`config.mk`:
```
export PLATFORM = asap7
export DESIGN_NAME = lj16_frame_capture
export DESIGN_NICKNAME = d
export VERILOG_FILES = /design/src/rtl/lj16_frame_capture.sv
export SDC_FILE = /design/constraint.sdc
export NUM_CORES = 1
export LEC_CHECK = 0
export BUFFER_PORTS_ARGS = -buffer_cell BUFx2_ASAP7_75t_R
export CAP_MARGIN = 20
export CORE_ASPECT_RATIO = 1.5
export CORE_UTILIZATION = 45
export CORNER = BC
export CTS_BUF_LIST = BUFx8_ASAP7_75t_R
export DETAILED_ROUTE_END_ITERATION = 16
export HOLD_SLACK_MARGIN = 5.0
export MAX_ROUTING_LAYER = M5
export PLACE_DENSITY = 0.67
export RECOVER_POWER = 25
export SETUP_SLACK_MARGIN = 15.0
export SYNTH_ARGS = -nofsm -noshare
export SYNTH_HDL_FRONTEND = slang
export SYNTH_SLANG_ARGS = --single-unit
```
`constraint.sdc`:
```
# times in ps, capacitances in fF
create_clock -name bck -period 170 [get_ports bck]
set_input_delay 34 -clock bck [delete_from_list [all_inputs] [get_ports bck]]
set_output_delay 34 -clock bck [all_outputs]
set_load 5 [all_outputs]
```
`src/rtl/lj16_frame_capture.sv`:
```
// Left-justified 16-bit serial frame capture with framing checks and a holding register.
// Optional silence detector enabled by defining LJ16_MUTE_DETECT_EN.
module lj16_frame_capture (
    input  logic        bck,
    input  logic        rst_n,
    input  logic        lrck,
    input  logic        data,
    input  logic        frame_ready,
    output logic [15:0] frame_l,
    output logic [15:0] frame_r,
    output logic        frame_valid,
    output logic        locked,
    output logic        sync_err,
    output logic        overrun,
    output logic        mute
);

    typedef enum logic [1:0] {SYNC, LEFT, RIGHT} state_t;

    state_t      r_state;
    state_t      w_state_nxt;
    logic        r_lrck_d;
    logic [4:0]  r_cnt;
    logic [4:0]  w_cnt_nxt;
    logic [31:0] r_sr;
    logic [31:0] w_sr_nxt;
    logic [15:0] r_frame_l;
    logic [15:0] r_frame_r;
    logic        r_valid;
    logic        r_locked;
    logic        r_sync_err;
    logic        r_overrun;
    logic        w_err;
    logic        w_done;
    logic        w_load;
    logic        w_rise;
    logic        w_fall;
    logic        w_edge;
    logic        w_full;

    assign w_rise = lrck & ~r_lrck_d;
    assign w_fall = ~lrck & r_lrck_d;
    assign w_edge = w_rise | w_fall;
    assign w_full = (r_cnt == 5'd16);
    assign w_load = w_done & (~r_valid | frame_ready);

    // Every edge samples the MSB of the new channel, so a good edge
    // or a 0->1 resync both restart the bit count at one.
    always_comb begin
        w_state_nxt = r_state;
        w_cnt_nxt   = r_cnt;
        w_sr_nxt    = r_sr;
        w_err       = 1'b0;
        w_done      = 1'b0;
        unique case (r_state)
            SYNC: begin
                if (w_rise) begin
                    w_state_nxt = LEFT;
                    w_cnt_nxt   = 5'd1;
                    w_sr_nxt    = {31'd0, data};
                end
            end
            LEFT: begin
                if (w_edge) begin
                    if (w_full && w_fall) begin
                        w_state_nxt = RIGHT;
                        w_cnt_nxt   = 5'd1;
                        w_sr_nxt    = {r_sr[30:0], data};
                    end else begin
                        w_err = 1'b1;
                        if (w_rise) begin
                            w_state_nxt = LEFT;
                            w_cnt_nxt   = 5'd1;
                            w_sr_nxt    = {31'd0, data};
                        end else begin
                            w_state_nxt = SYNC;
                            w_cnt_nxt   = 5'd0;
                            w_sr_nxt    = 32'd0;
                        end
                    end
                end else if (w_full) begin
                    w_err       = 1'b1;
                    w_state_nxt = SYNC;
                    w_cnt_nxt   = 5'd0;
                    w_sr_nxt    = 32'd0;
                end else begin
                    w_cnt_nxt = r_cnt + 5'd1;
                    w_sr_nxt  = {r_sr[30:0], data};
                end
            end
            RIGHT: begin
                if (w_edge) begin
                    if (!(w_full && w_rise)) begin
                        w_err = 1'b1;
                    end
                    if (w_rise) begin
                        w_state_nxt = LEFT;
                        w_cnt_nxt   = 5'd1;
                        w_sr_nxt    = {31'd0, data};
                    end else begin
                        w_state_nxt = SYNC;
                        w_cnt_nxt   = 5'd0;
                        w_sr_nxt    = 32'd0;
                    end
                end else if (w_full) begin
                    w_err       = 1'b1;
                    w_state_nxt = SYNC;
                    w_cnt_nxt   = 5'd0;
                    w_sr_nxt    = 32'd0;
                end else begin
                    w_cnt_nxt = r_cnt + 5'd1;
                    w_sr_nxt  = {r_sr[30:0], data};
                    w_done    = (r_cnt == 5'd15);
                end
            end
            default: begin
                w_state_nxt = SYNC;
                w_cnt_nxt   = 5'd0;
                w_sr_nxt    = 32'd0;
            end
        endcase
    end

    always_ff @(posedge bck or negedge rst_n) begin
        if (!rst_n) begin
            r_state  <= SYNC;
            r_lrck_d <= 1'b0;
            r_cnt    <= 5'd0;
            r_sr     <= 32'd0;
        end else begin
            r_state  <= w_state_nxt;
            r_lrck_d <= lrck;
            r_cnt    <= w_cnt_nxt;
            r_sr     <= w_sr_nxt;
        end
    end

    // A completed frame is dropped, never overwritten, while the consumer stalls.
    always_ff @(posedge bck or negedge rst_n) begin
        if (!rst_n) begin
            r_frame_l  <= 16'd0;
            r_frame_r  <= 16'd0;
            r_valid    <= 1'b0;
            r_overrun  <= 1'b0;
            r_sync_err <= 1'b0;
            r_locked   <= 1'b0;
        end else begin
            r_sync_err <= w_err;
            r_overrun  <= w_done & r_valid & ~frame_ready;
            if (w_load) begin
                r_frame_l <= w_sr_nxt[31:16];
                r_frame_r <= w_sr_nxt[15:0];
                r_valid   <= 1'b1;
            end else if (frame_ready) begin
                r_valid <= 1'b0;
            end
            if (w_err || (w_state_nxt == SYNC)) begin
                r_locked <= 1'b0;
            end else if (w_done) begin
                r_locked <= 1'b1;
            end
        end
    end

`ifdef LJ16_MUTE_DETECT_EN
    logic [6:0] r_zcnt;
    logic       r_mute;
    logic       w_zero;

    assign w_zero = (w_sr_nxt == 32'd0);

    // Dropped frames still count: detection follows the stream, not the consumer.
    always_ff @(posedge bck or negedge rst_n) begin
        if (!rst_n) begin
            r_zcnt <= 7'd0;
            r_mute <= 1'b0;
        end else if (w_done) begin
            if (w_zero) begin
                if (r_zcnt != 7'd64) begin
                    r_zcnt <= r_zcnt + 7'd1;
                end
                if (r_zcnt == 7'd63) begin
                    r_mute <= 1'b1;
                end
            end else begin
                r_zcnt <= 7'd0;
                r_mute <= 1'b0;
            end
        end
    end

    assign mute = r_mute;
`else
    assign mute = 1'b0;
`endif

    assign frame_l     = r_frame_l;
    assign frame_r     = r_frame_r;
    assign frame_valid = r_valid;
    assign locked      = r_locked;
    assign sync_err    = r_sync_err;
    assign overrun     = r_overrun;

endmodule

```
==> flow_metrics.env <==
export IMPL_pre_cts_ws_ps=-25.69
export IMPL_period_share=1.134
export IMPL_ys_ff_latch=75
export IMPL_gr_total_overflow=0
export IMPL_power_switching_uw=476.4
export IMPL_nNetsFinal=482
export IMPL_leakage_nw=36.18
export IMPL_num_rows=47
export IMPL_stdcell_count=576
export IMPL_holdWs_ps=5.785
export IMPL_io_buffers=40
export IMPL_synth_warnings=1
export IMPL_vdd_ir_drop_worst_mv=7.434
export IMPL_holdCritPathClass="in -> async"
export IMPL_dr_pass1_iters=3
export IMPL_postSynthAreaPerCell_um2=0.1686
export IMPL_dpl_hpwl_um=659.2
export IMPL_clk_latency_ps=42
export IMPL_critPathRequiredTime_ps=196
export IMPL_cts_buffers=9
export IMPL_synth_area_leaders="DFFASRHQNx1 (56%), OAI22x1 (8.6%), OAI21x1 (8.2%), OR3x1 (5.2%), INVx1 (4.0%)"
export IMPL_clk_pin_slew_worst_paths_ps=14
export IMPL_dp_cells=525
export IMPL_die_area_um2=160.6
export IMPL_start_util=0.4645
export IMPL_gp_congestion=0.5726
export IMPL_violations="negative setup slack"
export IMPL_worst_pin_slew_ps=144.3
export IMPL_routed_via_density=6.042
export IMPL_die_w_um=10.69
export IMPL_yosysMostFrequentCell="DFFASRHQNx1"
export IMPL_fin_skew_ps=3.077
export IMPL_drt_initial_drc_count=129
export IMPL_async_flop_share=1.000
export IMPL_layout_setup_ws_ps=-22.77
export IMPL_end_kind="register"
export IMPL_slowest_delay_ps=43
export IMPL_drv_slew=0
export IMPL_grt_usage=0.09624
export IMPL_powerDensity_nw_per_um2=20180
export IMPL_r2r_slack_ps=-23
export IMPL_cp_num_buf_inv=2
export IMPL_synth_seq_area_share=0.5583
export IMPL_path_class="reg -> reg"
export IMPL_clockBufferDepth=2
export IMPL_relSlewSlack=0.5490
export IMPL_synth_largest_area_cell="DFFASRHQNx1"
export IMPL_power_internal_uw=904.5
export IMPL_cp_start_kind="register"
export IMPL_crit_fanout=6
export IMPL_synth_common_cells="DFFASRHQNx1 (75), INVx1 (47), OAI21x1 (36)"
export IMPL_pwr_share_comb=0.231
export IMPL_totalWireLength_um=951
export IMPL_p_sw_frac=0.3450
export IMPL_root_buffer="BUFx8"
export IMPL_syn_to_final_growth_pct=34.38
export IMPL_cap_violations=0
export IMPL_vias=3480
export IMPL_core_area_um2=109.6
export IMPL_rsz0062_at_grt="yes"
export IMPL_netlist_area_leader_share=0.5583
export IMPL_die_y_um=15.03
export IMPL_finalCriticalPeriod_ps=192.8
export IMPL_slowest_stage="DFFASRHQNx1"
export IMPL_timing_fmax_mhz=5188
export IMPL_drive_gt1_frac=0.3361
export IMPL_n_antenna_cell=0
export IMPL_synth_area_um2=50.93
export IMPL_post_drt_wl_per_cell_um=1.651
export IMPL_h_tree_depth=3
export IMPL_cp_top_family="simple AND/OR/NAND/NOR gates"
export IMPL_finalSetupViolCount=71
export IMPL_drc=0
export IMPL_cp_data_arrival_time_ps=219
export IMPL_grt_pass1_vias=3255
export IMPL_status="finished, violations left"
export IMPL_crit_chain="BUFx3 > AND3x4 > AND5x2 > AOI22x1 > BUFx10 > OAI22x1"
export IMPL_seqPwrFrac=0.377
export IMPL_pwr_share_clk=0.392
export IMPL_ios=42
export IMPL_yosysUniqueCellTypes=36
export IMPL_netlist_instances=302
export IMPL_finalHoldViolations=0
export IMPL_ant_nets=0
export IMPL_grt_pass1_wl_mm=1.532
export IMPL_clock_sinks=75
export IMPL_synthFlopType="DFFASRHQNx1"
export IMPL_cts_tree="done"
export IMPL_grt_start_max_net_pins=44
[path summary, 6_finish.rpt]
path / from / end / cells after the start
max in group asynchronous: rst_n / frame_r[14] / 3
worst min register to register: frame_r[13] / frame_r[13] / 1
min in group bck: data / frame_r[0] / 2
worst max-delay path: r_cnt[1] / r_sr[1] / 6
worst min-delay path: rst_n / r_cnt[0] / 2
worst max register to register: r_cnt[1] / r_sr[1] / 6
[cell families (layout without fill, tap and decap cells)]
family | count (synthesis) | after routing | share of synthesized area
other cells | 2 | 76 | 0.001718
flops | 75 | 75 | 0.5583
simple gates | 62 | 62 | 0.1180
buf+inv | 71 | 177 | 0.08789
compound gates | 89 | 89 | 0.2247
xor+xnor | 3 | 3 | 0.009447
[per-stage QoR]
step	area [µm²]	power [mW]	utilization	setup TNS, ps
detailed placement	61.48	0.7932	0.5608	-1265
finish	68.44	1.381	0.6242	-1272
floorplan	54.56	0.7218	-	-1352
global placement	61.48	0.7904	0.5608	-1203
global route	68.44	1.417	0.6242	-1529
CTS	66.05	1.344	0.6024	-1151
[layout make-up]
type | instances | area [µm²]
timing repair buffer | 114 | 10.86
inverter | 47 | 2.129
sequential | 75 | 28.43
tie | 76 | 3.324
fill | 587 | 41.20
tap | 94 | 2.741
multi-input combinational | 154 | 18.53
clock buffer | 9 | 1.575
clock inverter | 7 | 0.8456
[placed cells by master, fill, tap and decap left out, types with 2 or more instances in the layout]
| cell | count |
|---|---|
| OAI22x1 | 30 |
| OR3x1 | 30 |
| AND5x2 | 2 |
| AO21x1 | 8 |
| BUFx8 | 9 |
| BUFx6f | 19 |
| NOR2x1 | 3 |
| INVx1 | 44 |
| OR3x4 | 5 |
| OAI21x1 | 36 |
| OA31x2 | 2 |
| INVx3 | 2 |
| AO32x1 | 3 |
| OR2x2 | 2 |
| XOR2x2 | 2 |
| AND4x2 | 2 |
| AOI22x1 | 2 |
| AND2x2 | 3 |
| BUFx2 | 43 |
| TIEHIx1 | 75 |
| BUFx4f | 4 |
| AND4x1 | 2 |
| BUFx3 | 46 |
| AND3x1 | 2 |
| NAND2x2 | 2 |
| DFFASRHQNx1 | 75 |
| INVx2 | 2 |
| INVx4 | 5 |
| OA21x2 | 2 |
| OR4x1 | 4 |
[metal layers]
metal | vias to the layer above | GRT usage | wire length (µm)
M6 | 0 | - | 0
M4 | 30 | 0.02254 | 68
M3 | 142 | 0.1570 | 525
M5 | 0 | 0.02527 | 24
M1 | 1312 | - | -
M2 | 1996 | 0.1545 | 333
M7 | - | - | 0
[timing repair]
action / 4_1_cts / 5_1_grt
gates resized for setup: 20 / 18
endpoints found under the setup margin: 74 / 83
hold endpoints to repair: 13 / 0
hold buffers: 2 / 0
pin swaps: 25 / 10
setup buffers: 12 / 16
cloned: 2 / 3
[sequential cells by signal, summed over array words and instances (netlist names), 2 cells and up]
signal,count
r_sr,31
r_cnt,5
frame_l,16
frame_r,16
r_state,2
[worst register-to-register path, stage delays in order (launching register included)]
cell and delay [ps]:
DFFASRHQNx1 43, BUFx3 19, AND3x4 22, AND5x2 28
AOI22x1 24, BUFx10 28, OAI22x1 15
[power groups by stage]
stage	clock network, mW	registers, mW	logic [mW]
CTS	0.545	0.522	0.277
global placement	0	0.533	0.258
finish	0.541	0.521	0.319
global route	0.563	0.523	0.331
detailed placement	0	0.533	0.260
floorplan	0	0.531	0.191
Power figures use the tool's default switching activity.
